File: src/rtl/fresh_query_sched.sv
// Query sequencer for the fresh-ingredient bitmap read port: aligns each returned bit with its address and tallies hits.
// Optional FRESH_SCHED_SPOILED_CNT_EN adds a saturating spoiled_count output.
module fresh_query_sched #(
  parameter int ADDR_W = 17,
  parameter int CNT_W  = 17,
  parameter int LAT    = 2
) (
  input  logic              clk,
  input  logic              rst,
  input  logic              start,
  input  logic              q_valid,
  input  logic [ADDR_W-1:0] q_addr,
  input  logic              q_last,
  output logic              q_ready,
  input  logic              ram_ready,
  output logic [ADDR_W-1:0] check_addr,
  input  logic              fresh_in,
  output logic              res_valid,
  output logic [ADDR_W-1:0] res_addr,
  output logic              res_fresh,
  output logic [CNT_W-1:0]  fresh_count,
`ifdef FRESH_SCHED_SPOILED_CNT_EN
  output logic [CNT_W-1:0]  spoiled_count,
`endif
  output logic              done
);

  typedef enum logic [1:0] {IDLE, RUN, DRAIN, DONE} state_t;

  localparam logic [CNT_W-1:0] CNT_MAX = '1;

  state_t                   state;
  logic [LAT:0]             vld_pipe;
  logic [LAT:0]             last_pipe;
  logic [LAT:0][ADDR_W-1:0] addr_pipe;
  logic                     res_last;
  logic                     accept;

  assign q_ready = (state == RUN) && ram_ready;
  assign accept  = q_valid && q_ready;

  always_ff @(posedge clk) begin
    if (!rst) begin
      state       <= IDLE;
      check_addr  <= '0;
      vld_pipe    <= '0;
      last_pipe   <= '0;
      addr_pipe   <= '0;
      res_valid   <= 1'b0;
      res_addr    <= '0;
      res_fresh   <= 1'b0;
      res_last    <= 1'b0;
      fresh_count <= '0;
`ifdef FRESH_SCHED_SPOILED_CNT_EN
      spoiled_count <= '0;
`endif
      done        <= 1'b0;
    end else begin
      // Token stage LAT lines up with fresh_in for the address issued LAT+1 edges earlier.
      for (int i = LAT; i > 0; i--) begin
        vld_pipe[i]  <= vld_pipe[i-1];
        last_pipe[i] <= last_pipe[i-1];
        addr_pipe[i] <= addr_pipe[i-1];
      end
      vld_pipe[0]  <= accept;
      last_pipe[0] <= q_last;
      addr_pipe[0] <= q_addr;
      if (accept) check_addr <= q_addr;

      res_valid <= vld_pipe[LAT];
      if (vld_pipe[LAT]) begin
        res_addr  <= addr_pipe[LAT];
        res_fresh <= fresh_in;
        res_last  <= last_pipe[LAT];
        if (fresh_in && fresh_count != CNT_MAX) fresh_count <= fresh_count + 1'b1;
`ifdef FRESH_SCHED_SPOILED_CNT_EN
        if (!fresh_in && spoiled_count != CNT_MAX) spoiled_count <= spoiled_count + 1'b1;
`endif
      end

      case (state)
        IDLE, DONE: if (start) begin
          state       <= RUN;
          done        <= 1'b0;
          fresh_count <= '0;
`ifdef FRESH_SCHED_SPOILED_CNT_EN
          spoiled_count <= '0;
`endif
        end
        RUN: if (accept && q_last) state <= DRAIN;
        DRAIN: if (vld_pipe == '0 && res_valid && res_last) begin
          state <= DONE;
          done  <= 1'b1;
        end
        default: state <= IDLE;
      endcase
    end
  end

endmodule

File: config.mk
export PLATFORM = asap7
export DESIGN_NAME = fresh_query_sched
export DESIGN_NICKNAME = d
export VERILOG_FILES = /design/src/rtl/fresh_query_sched.sv
export SDC_FILE = /design/constraint.sdc
export NUM_CORES = 1
export LEC_CHECK = 0
export ABC_AREA = 0
export BUFFER_PORTS_ARGS = -buffer_cell BUFx2_ASAP7_75t_R
export CORE_ASPECT_RATIO = 1.2
export CORE_MARGIN = 1.2
export CORE_UTILIZATION = 30
export CORNER = BC
export DETAILED_ROUTE_END_ITERATION = 10
export GPL_ROUTABILITY_DRIVEN = 0
export MAX_ROUTING_LAYER = M5
export PLACE_DENSITY_LB_ADDON = 0.12
export SYNTH_ARGS = -nofsm -noshare
export SYNTH_HDL_FRONTEND = slang
export SYNTH_SLANG_ARGS = --single-unit
File: constraint.sdc
# times in ps, capacitances in fF
create_clock -name clk -period 190 [get_ports clk]
set_clock_uncertainty 10 [all_clocks]
set_input_delay 9.5 -clock clk [delete_from_list [all_inputs] [get_ports clk]]
set_output_delay 9.5 -clock clk [all_outputs]
set_load 2 [all_outputs]
==> results of run 1 <==
## area by class of cell
class / instances / area [um2]
inverters: 65 / 2.87
clock buffers: 27 / 5.35
repair buffers: 211 / 16.0
multi-input cells: 211 / 21.8
flip-flops and latches: 114 / 33.3
well taps: 112 / 3.27
clock inverters: 1 / 0.0729
fillers: 953 / 112
## worst max-delay path by stage
stage	from	endpoint	slack, ps	cells after the start
final	fresh_count[10]$_SDFF_PN0_	fresh_count[6]$_SDFF_PN0_	7	4
after CTS	state[1]$_SDFFE_PN0P_	check_addr[7]$_SDFFE_PN0P_	3	6
after global placement	fresh_count[10]$_SDFF_PN0_	fresh_count[6]$_SDFF_PN0_	1	4
after detailed placement	fresh_count[10]$_SDFF_PN0_	fresh_count[6]$_SDFF_PN0_	-0.2	4
after floorplan	fresh_count[5]$_SDFF_PN0_	fresh_count[3]$_SDFF_PN0_	-3	6
after global routing	state[1]$_SDFFE_PN0P_	check_addr[6]$_SDFFE_PN0P_	1	6
## per-layer routing
metal	track usage	vias up
M1	-	1749
M2	0.108	2072
M3	0.104	173
M4	0.0263	49
M5	0.0226	0
M6	-	0
M7	-	-
## sequential cells by signal, indices dropped and copies added, names as in the netlist
register,flops
addr_pipe,51
check_addr,17
done,1
fresh_count,17
last_pipe,3
res_addr,17
res_fresh,1
res_last,1
res_valid,1
state,2
vld_pipe,3
## synth_stat cells
cell type	n	area share
INVx1	64	0.047
AND5x1	3	0.0058
NAND3x1	1	0.0027
NOR3x1	4	0.011
AOI21x1	5	0.0097
AND4x1	4	0.0068
XNOR2x2	2	0.0054
NOR2x1	44	0.064
AO21x1	4	0.0058
BUFx3	2	0.0029
OR2x4	1	0.0019
OR2x2	2	0.0029
AO22x1	1	0.0022
AO221x2	1	0.0027
OA211x2	41	0.080
OR5x1	2	0.0039
OR4x1	6	0.010
AND2x2	21	0.031
OAI21x1	2	0.0039
DFFHQNx1	114	0.56
AND3x1	10	0.015
AO31x2	5	0.019
NAND2x1	36	0.053
OA21x2	5	0.0085
OR3x1	7	0.010
BUFx2	21	0.026
BUFx6f	2	0.0049
OR4x2	2	0.0039
AO21x2	1	0.0017
AOI211x1	1	0.0029
INVx2	1	0.00097
## cell families after synthesis
kind of cell | after synthesis
flops | 114
compound gates | 66
simple gates | 143
buf+inv | 90
xor+xnor | 2
## metrics by stage
| step | cells | setup TNS [ps] |
|---|---|---|
| final | 741 | 0 |
| after global routing | 741 | 0 |
| after CTS | 738 | 0 |
| after detailed placement | 599 | -0.158 |
| after global placement | 599 | 0 |
| after floorplan | 415 | -4.03 |
## power by group through the flow
stage | Combinational [W] | Clock [W] | Sequential [W]
floorplan | 0.0000697 | 0 | 0.000973
global placement | 0.0000982 | 0 | 0.000974
detailed placement | 0.0000986 | 0 | 0.000974
CTS | 0.000147 | 0.00116 | 0.000950
global route | 0.000156 | 0.00119 | 0.000950
finish | 0.000147 | 0.00114 | 0.000949
## timing repair
item                       4_1_cts  5_1_grt
hold buffers                   111        1
hold endpoints to repair        76        1
resized for setup                1        1
setup buffers                    0        2
setup endpoints to repair        1       10
## worst min-delay path, cell delays in order
cell and delay (ps):
BUFx2 10, BUFx2 12, BUFx2 15, AO21x1 14, OA211x2 21
==> metrics.cfg, run 1 <==
[sta]
maxSlewViolCount = 0
setup_viol = 0
relSlewSlack = 0.648
min_period_ps = 183
finalHoldViolCount = 0
tightest_slew_ps = 113
period_share = 0.963
hold_ws_ps = 2.77
fmax_mhz = 5470
rsz0062_at_grt = no
finalWorstSetupSlack_ps = 7.06

[route]
drtAntennaViolNets = 0
wl_m3_um = 540
wirelength_um = 1130
wl_m2_um = 452
vias = 4043
drtIter0Drc = 71
highest_layer = M5
drc_errors = 0
vias_per_cell = 5.46
wl_per_cell_um = 1.53
drtPass1Iterations = 3
wl_m4_um = 92

[power_and_ir_drop]
p_total_w = 0.00224
p_sw_frac = 0.195
clkPwrFrac = 0.510
p_seq_frac = 0.424
power_density_mw_per_mm2 = 27100
p_comb_frac = 0.066
switchingPower_w = 0.000436
leakagePower_nw = 53.0
ir_drop_uv = 7120
power.internal_w = 0.00180

[floorplanning]
die_area_um2 = 273
die_w_um = 15.3
dieHeight_um = 17.9
initial_utilization = 0.308
core_area_um2 = 194
rows = 56
io_pins = 79

[min_path]
holdPathStages = 5
whs_endpoint = state[0]$_SDFFE_PN0P_
worstHoldStart = start
min_path_type = in2reg

[synth]
synth-compound-area-share = 0.137
synth_nets = 439
synth_cells = 415
yosys.area_share.simple = 0.221
synth_fa_ha_area_frac = 0
synth.cell_area_um2 = 59.9
ys_ff_latch = 114
synth.distinct_cells = 31
synth.yosys.seq_area_share = 0.555
ys_warn_count = 1
synth-xor-area-share = 0.00536
avgSynthCellArea_um2 = 0.144
synth_comb_area_leader = simple AND/OR/NAND/NOR gates

[cells_and_area]
stdcell_area_um2 = 82.6
drive_gt1_frac = 0.515
areaGrowthSynthToFinish_pct = 37.9
diodes = 0
nNetsFinal = 644
final_common_cell = BUFx2
layout_common_cells = BUFx2 (192), DFFHQNx1 (113), INVx1 (63), NOR2x1 (44), OA211x2 (41)
post-route-util = 0.425

[global_routing]
grt_pass1_vias = 4077
grt_pass1_wl_um = 1860
track_usage = 0.0693
grt_max_degree = 58
grt-ovfl-total = 0

[critical_path]
rr_startpoint = fresh_count[10]$_SDFF_PN0_
path_class = reg2reg
critPathSlowestCell = OR4x2
r2r_slack_ps = 7
cp.arrival_ps = 227
worstReg2RegEnd = fresh_count[6]$_SDFF_PN0_
cp_max_fo = 10
worst-path-buf-inv = 0
worst_r2r_path_depth = 4
critPathRequiredTime_ps = 234
path_cells = OR4x1, OR4x2, AND5x1, AO21x2
crit_family = simple AND/OR/NAND/NOR gates
startpoint_type = flop
setup.worst_path.end_class = flop
cpPeakStageDelay_ps = 46

[cts]
htree_num_levels = 4
insertion_delay_ps = 60
clock-sinks = 114
numCtsBuffers = 17
tritoncts = done
cts_max_path_buffers = 2
cts-root-buf = BUFx4
clkTransAtPathRegs_ps = 10

[placed_design]
hpwl_um = 751
placed_cell_area_um2 = 68.8
numPortBuffers = 78
detailedPlace.worstSlack_ps = -0.158

[flow_run]
drv_cap = 0

[status]
status = complete, no violations

(Power assumes the default switching activity.)
==> run 2: changes to the inputs <==
- CTS_BUF_LIST: unset -> BUFx4_ASAP7_75t_R BUFx8_ASAP7_75t_R
==> metrics.cfg, run 2 (same netlist as run 1, synthesis figures left out) <==
[critical_path]
crit_family = simple AND/OR/NAND/NOR gates
worst-path-buf-inv = 0  ; unchanged
path_class = reg2reg
critPathRequiredTime_ps = 226  ; -8 ps
path_cells = OR4x1, OR3x1, OR5x1, AOI21x1
cp.arrival_ps = 218  ; -9 ps
startpoint_type = flop
critPathSlowestCell = DFFHQNx1
cp_max_fo = 5  ; -5
setup.worst_path.end_class = flop
cpPeakStageDelay_ps = 47  ; +2 ps

[global_routing]
grt_max_degree = 58  ; unchanged
track_usage = 0.0687  ; -0.000696
grt-ovfl-total = 0  ; unchanged
grt_pass1_wl_um = 1840  ; -1.3%
grt_pass1_vias = 3983  ; -2.3%

[sta]
finalHoldViolCount = 0  ; unchanged
tightest_slew_ps = 111  ; -1.67 ps
setup_viol = 0  ; unchanged
relSlewSlack = 0.653  ; +0.00521
period_share = 0.960  ; -0.00248
min_period_ps = 182  ; -0.471 ps
finalWorstSetupSlack_ps = 7.53  ; +0.471 ps
rsz0062_at_grt = no
maxSlewViolCount = 0  ; unchanged
fmax_mhz = 5480  ; +0.26%

[cells_and_area]
layout_common_cells = BUFx2 (177), DFFHQNx1 (113), INVx1 (63), NOR2x1 (44), OA211x2 (41)
nNetsFinal = 631  ; -2.0%
layout.cells.non_filler = 728  ; -1.8%
final_common_cell = BUFx2
areaGrowthSynthToFinish_pct = 33.8
fill_cells = 953  ; unchanged
drive_gt1_frac = 0.505  ; -0.0102
top_register = addr_pipe
diodes = 0  ; unchanged
largest_reg_flops = 51  ; unchanged
stdcell_area_um2 = 80.1  ; -3.0%
post-route-util = 0.412  ; -0.0127

[floorplanning]
die_w_um = 15.3  ; unchanged
rows = 56  ; unchanged
io_pins = 79  ; unchanged
core_area_um2 = 194  ; unchanged
initial_utilization = 0.308  ; unchanged
die_area_um2 = 273  ; unchanged
dieHeight_um = 17.9  ; unchanged

[status]
status = complete, no violations

[power_and_ir_drop]
leakagePower_nw = 50.4  ; -4.9%
ir_drop_uv = 6440  ; -9.6%
power_density_mw_per_mm2 = 23800  ; -12%

[route]
wirelength_um = 1120  ; -0.71%
drtAntennaViolNets = 0  ; unchanged
wl_per_cell_um = 1.54  ; +1.1%
drtPass1Iterations = 4  ; +1
vias_per_cell = 5.50  ; +0.73%
vias = 4001  ; -1.0%
drc_errors = 0  ; unchanged
drtIter0Drc = 84  ; +18%

[placed_design]
placed_cell_area_um2 = 68.8  ; unchanged
numPortBuffers = 78  ; unchanged
place_inst = 599  ; unchanged
detailedPlace.worstSlack_ps = -0.158  ; unchanged
hpwl_um = 751  ; unchanged

[cts]
insertion_delay_ps = 56  ; -4 ps
cts-root-buf = BUFx4
numCtsBuffers = 17  ; unchanged
clock-sinks = 114  ; unchanged
clkTransAtPathRegs_ps = 11  ; +2 ps
tritoncts = done
htree_num_levels = 4  ; unchanged
cts_max_path_buffers = 2  ; unchanged

[flow_run]
drv_cap = 0  ; unchanged

[min_path]
min_path_type = in2reg

[run 2: cell types whose count changed in the layout (fill, tap and decap cells not counted), sizes merged]
cell / change
BUF: -19
INV: +6
[run 2: what timing repair did]
action                                  in CTS  in global routing
hold buffers                                99                  0
setup buffers                                0                  2
hold endpoints to repair                    58                  0
endpoints found under the setup margin       1                 10
cloned                                       0                  0
gates resized for setup                      1                  1
[run 2: final cells by class]
| type | count | area [um2] | share of cell area |
|---|---|---|---|
| clock buffer | 21 | 3.46 | 0.0431 |
| timing repair buffer | 198 | 15.0 | 0.188 |
| tap | 112 | 3.27 | 0.0408 |
| inverter | 65 | 2.87 | 0.0359 |
| multi-input combinational | 211 | 21.8 | 0.272 |
| sequential | 114 | 33.3 | 0.415 |
| clock inverter | 7 | 0.452 | 0.00564 |
[run 2: worst paths after layout]
path,startpoint,endpoint,slack (ps),depth (start not counted)
worst max register to register,fresh_count[2]$_SDFF_PN0_,fresh_count[13]$_SDFF_PN0_,8,4
worst max-delay path,fresh_count[2]$_SDFF_PN0_,fresh_count[13]$_SDFF_PN0_,8,4
worst min-delay path,q_valid,vld_pipe[0]$_SDFF_PN0_,3,6
worst min register to register,last_pipe[1]$_SDFF_PN0_,last_pipe[2]$_SDFF_PN0_,21,1
[run 2: worst reg2reg max path: stages (launching register included)]
cell	delay (ps)
DFFHQNx1	47
OR4x1	37
OR3x1	29
OR5x1	39
AOI21x1	10
[run 2: routing by layer]
metal  routed length [um]  GRT usage  vias up
M5                     47     0.0217        0
M3                    533      0.103      169
M6                      0          -        0
M7                      0          -        -
M1                      -          -     1723
M2                    449      0.108     2060
M4                     91     0.0263       49
[run 2: power by group]
part / switching [W] / total (W) / leakage (nW) / internal, W
registers: 0.0000134 / 0.000948 / 18.7 / 0.000935
logic: 0.0000614 / 0.000142 / 28.5 / 0.0000808
clock network: 0.000338 / 0.000817 / 3.25 / 0.000479
total: 0.000413 / 0.00191 / 50.4 / 0.00149
[run 2: stage by stage]
step	power, W	setup TNS [ps]	hold WS [ps]
global placement	0.00107	0	15.7
finish	0.00191	0	2.50
global route	0.00196	0	1.34
CTS	0.00192	0	1.34
floorplan	0.00104	-4.03	2.45
detailed placement	0.00107	-0.158	15.8
==> run 3: changes to the inputs <==
- clock period: 190 -> 235 ps (I/O delays scaled with it)
==> metrics.cfg, run 3 (same netlist as run 1, synthesis figures left out) <==
[placed_design]
numPortBuffers = 78  ; unchanged
place_inst = 587  ; -2.0%
hpwl_um = 727  ; -3.2%
placed_cell_area_um2 = 67.5  ; -1.8%

[cts]
htree_num_levels = 4  ; unchanged
post-cts-setup-buffer-count = 0  ; unchanged
numCtsBuffers = 17  ; unchanged
insertion_delay_ps = 56  ; about the same
clock-sinks = 114  ; unchanged
cts-root-buf = BUFx4
post_cts_resized = 0  ; -1
clkTransAtPathRegs_ps = 11  ; about the same
cts_max_path_buffers = 2  ; unchanged
tritoncts = done

[sta]
tightest_slew_ps = 110  ; -0.760 ps
maxSlewViolCount = 0  ; unchanged
relSlewSlack = 0.655  ; +0.00238
finalSetupTns_ps = 0  ; unchanged
fmax_mhz = 4990  ; -9.0%
finalHoldViolCount = 0  ; unchanged
period_share = 0.853  ; -0.107
min_period_ps = 200  ; +18.0 ps
hold_ws_ps = 4.65  ; +2.15 ps
rsz0062_at_grt = no
setup_viol = 0  ; unchanged

[critical_path]
worst-path-buf-inv = 0  ; unchanged
critPathRequiredTime_ps = 276  ; +51 ps
crit_family = simple AND/OR/NAND/NOR gates
startpoint_type = flop
setup.worst_path.end_class = flop
cpMostUsedCell = OR4x1
path_class = reg2reg
path_cells = OR4x1, OR4x1, AND5x1, AO21x2
cp_max_fo = 10  ; +5
r2r_slack_ps = 35  ; +27 ps
cpPeakStageDelay_ps = 53  ; +6 ps
path_depth = 4  ; unchanged
cp.arrival_ps = 242  ; +24 ps
critPathSlowestCell = OR4x1
worst_r2r_path_depth = 4  ; unchanged

[floorplanning]
die_area_um2 = 273  ; unchanged
initial_utilization = 0.308  ; unchanged
die_w_um = 15.3  ; unchanged
rows = 56  ; unchanged
core_area_um2 = 194  ; unchanged
io_pins = 79  ; unchanged
dieHeight_um = 17.9  ; unchanged

[route]
wl_m2_um = 470  ; +4.7%
wirelength_um = 1110  ; -1.4%
drtAntennaViolNets = 0  ; unchanged
highest_layer = M5
wl_m3_um = 497  ; -6.8%
wl_per_cell_um = 1.54  ; -0.33%
drc_errors = 0  ; unchanged
vias = 3962  ; -0.97%
wl_m4_um = 90  ; -1.1%
drtPass1Iterations = 4  ; unchanged
vias_per_cell = 5.50  ; +0.13%
drtIter0Drc = 56  ; -33%

[cells_and_area]
largest_reg_flops = 51  ; unchanged
nNetsFinal = 619  ; -1.9%
areaGrowthSynthToFinish_pct = 32.1
stdcell_area_um2 = 79.1  ; -1.3%
final_common_cell = BUFx2
top_register = addr_pipe
diodes = 0  ; unchanged
drive_gt1_frac = 0.493  ; -0.0114
layout_common_cells = BUFx2 (179), DFFHQNx1 (114), INVx1 (64), NOR2x1 (44), OA211x2 (41)
layout.cells.non_filler = 720  ; -1.1%

[global_routing]
grt_pass1_wl_um = 1800  ; -2.1%
track_usage = 0.0673  ; -0.00137
grt_max_degree = 58  ; unchanged
grt-ovfl-total = 0  ; unchanged
grt_pass1_vias = 3793  ; -4.8%

[min_path]
holdPathStages = 6  ; unchanged
min_path_type = in2reg

[power_and_ir_drop]
power_density_mw_per_mm2 = 19900  ; -17%
ir_drop_uv = 5150  ; -20%
leakagePower_nw = 48.3  ; -4.1%

[status]
status = complete, no violations

[flow_run]
drv_cap = 0  ; unchanged

## run 3: cell type report
| type | count | area (um2) |
|---|---|---|
| repair buffers | 186 | 13.8 |
| inverters | 65 | 2.86 |
| clock inverters | 11 | 0.744 |
| well taps | 112 | 3.27 |
| multi-input cells | 211 | 21.8 |
| fillers | 953 | 115 |
| clock buffers | 21 | 3.46 |
| flip-flops and latches | 114 | 33.2 |
## run 3: routing by layer
metal	vias up	track usage
M7	-	-
M6	0	-
M5	0	0.0217
M4	52	0.0257
M3	169	0.0923
M2	2038	0.116
M1	1703	-
## run 3: path summary, 6_finish.rpt
kind,to,startpoint
max reg2reg,fresh_count[6]$_SDFF_PN0_,fresh_count[8]$_SDFF_PN0_
min reg2reg,addr_pipe[34]$_SDFF_PN0_,addr_pipe[17]$_SDFF_PN0_
min,vld_pipe[0]$_SDFF_PN0_,q_valid
max,fresh_count[6]$_SDFF_PN0_,fresh_count[8]$_SDFF_PN0_
## run 3: stage by stage
| step | total power, W | setup slack (ps) | util |
|---|---|---|---|
| 2_1_floorplan | 0.000843 | 40.1 | - |
| 3_3_place_gp | 0.000865 | 36.1 | 0.348 |
| 3_5_place_dp | 0.000865 | 33.7 | 0.348 |
| 4_1_cts | 0.00158 | 35.1 | 0.403 |
| 5_1_grt | 0.00162 | 30.5 | 0.407 |
| 6_report | 0.00157 | 34.5 | 0.407 |
## run 3: what timing repair did
action	CTS	global route
endpoints found under the setup margin	0	0
endpoints found under the hold margin	51	10
hold buffers	91	10
## run 3: tightest hold or removal path, cell delays in order
cell and delay (ps):
BUFx2 11, INVx1 5, OR4x1 19, BUFx2 17, NOR2x1 5, BUFx2 12
## run 3: power by group
group	switching, W	leakage (nW)	internal [W]
combinational	0.0000490	26.2	0.0000639
clock	0.000297	3.44	0.000395
sequential	0.0000109	18.6	0.000755
total	0.000357	48.3	0.00121
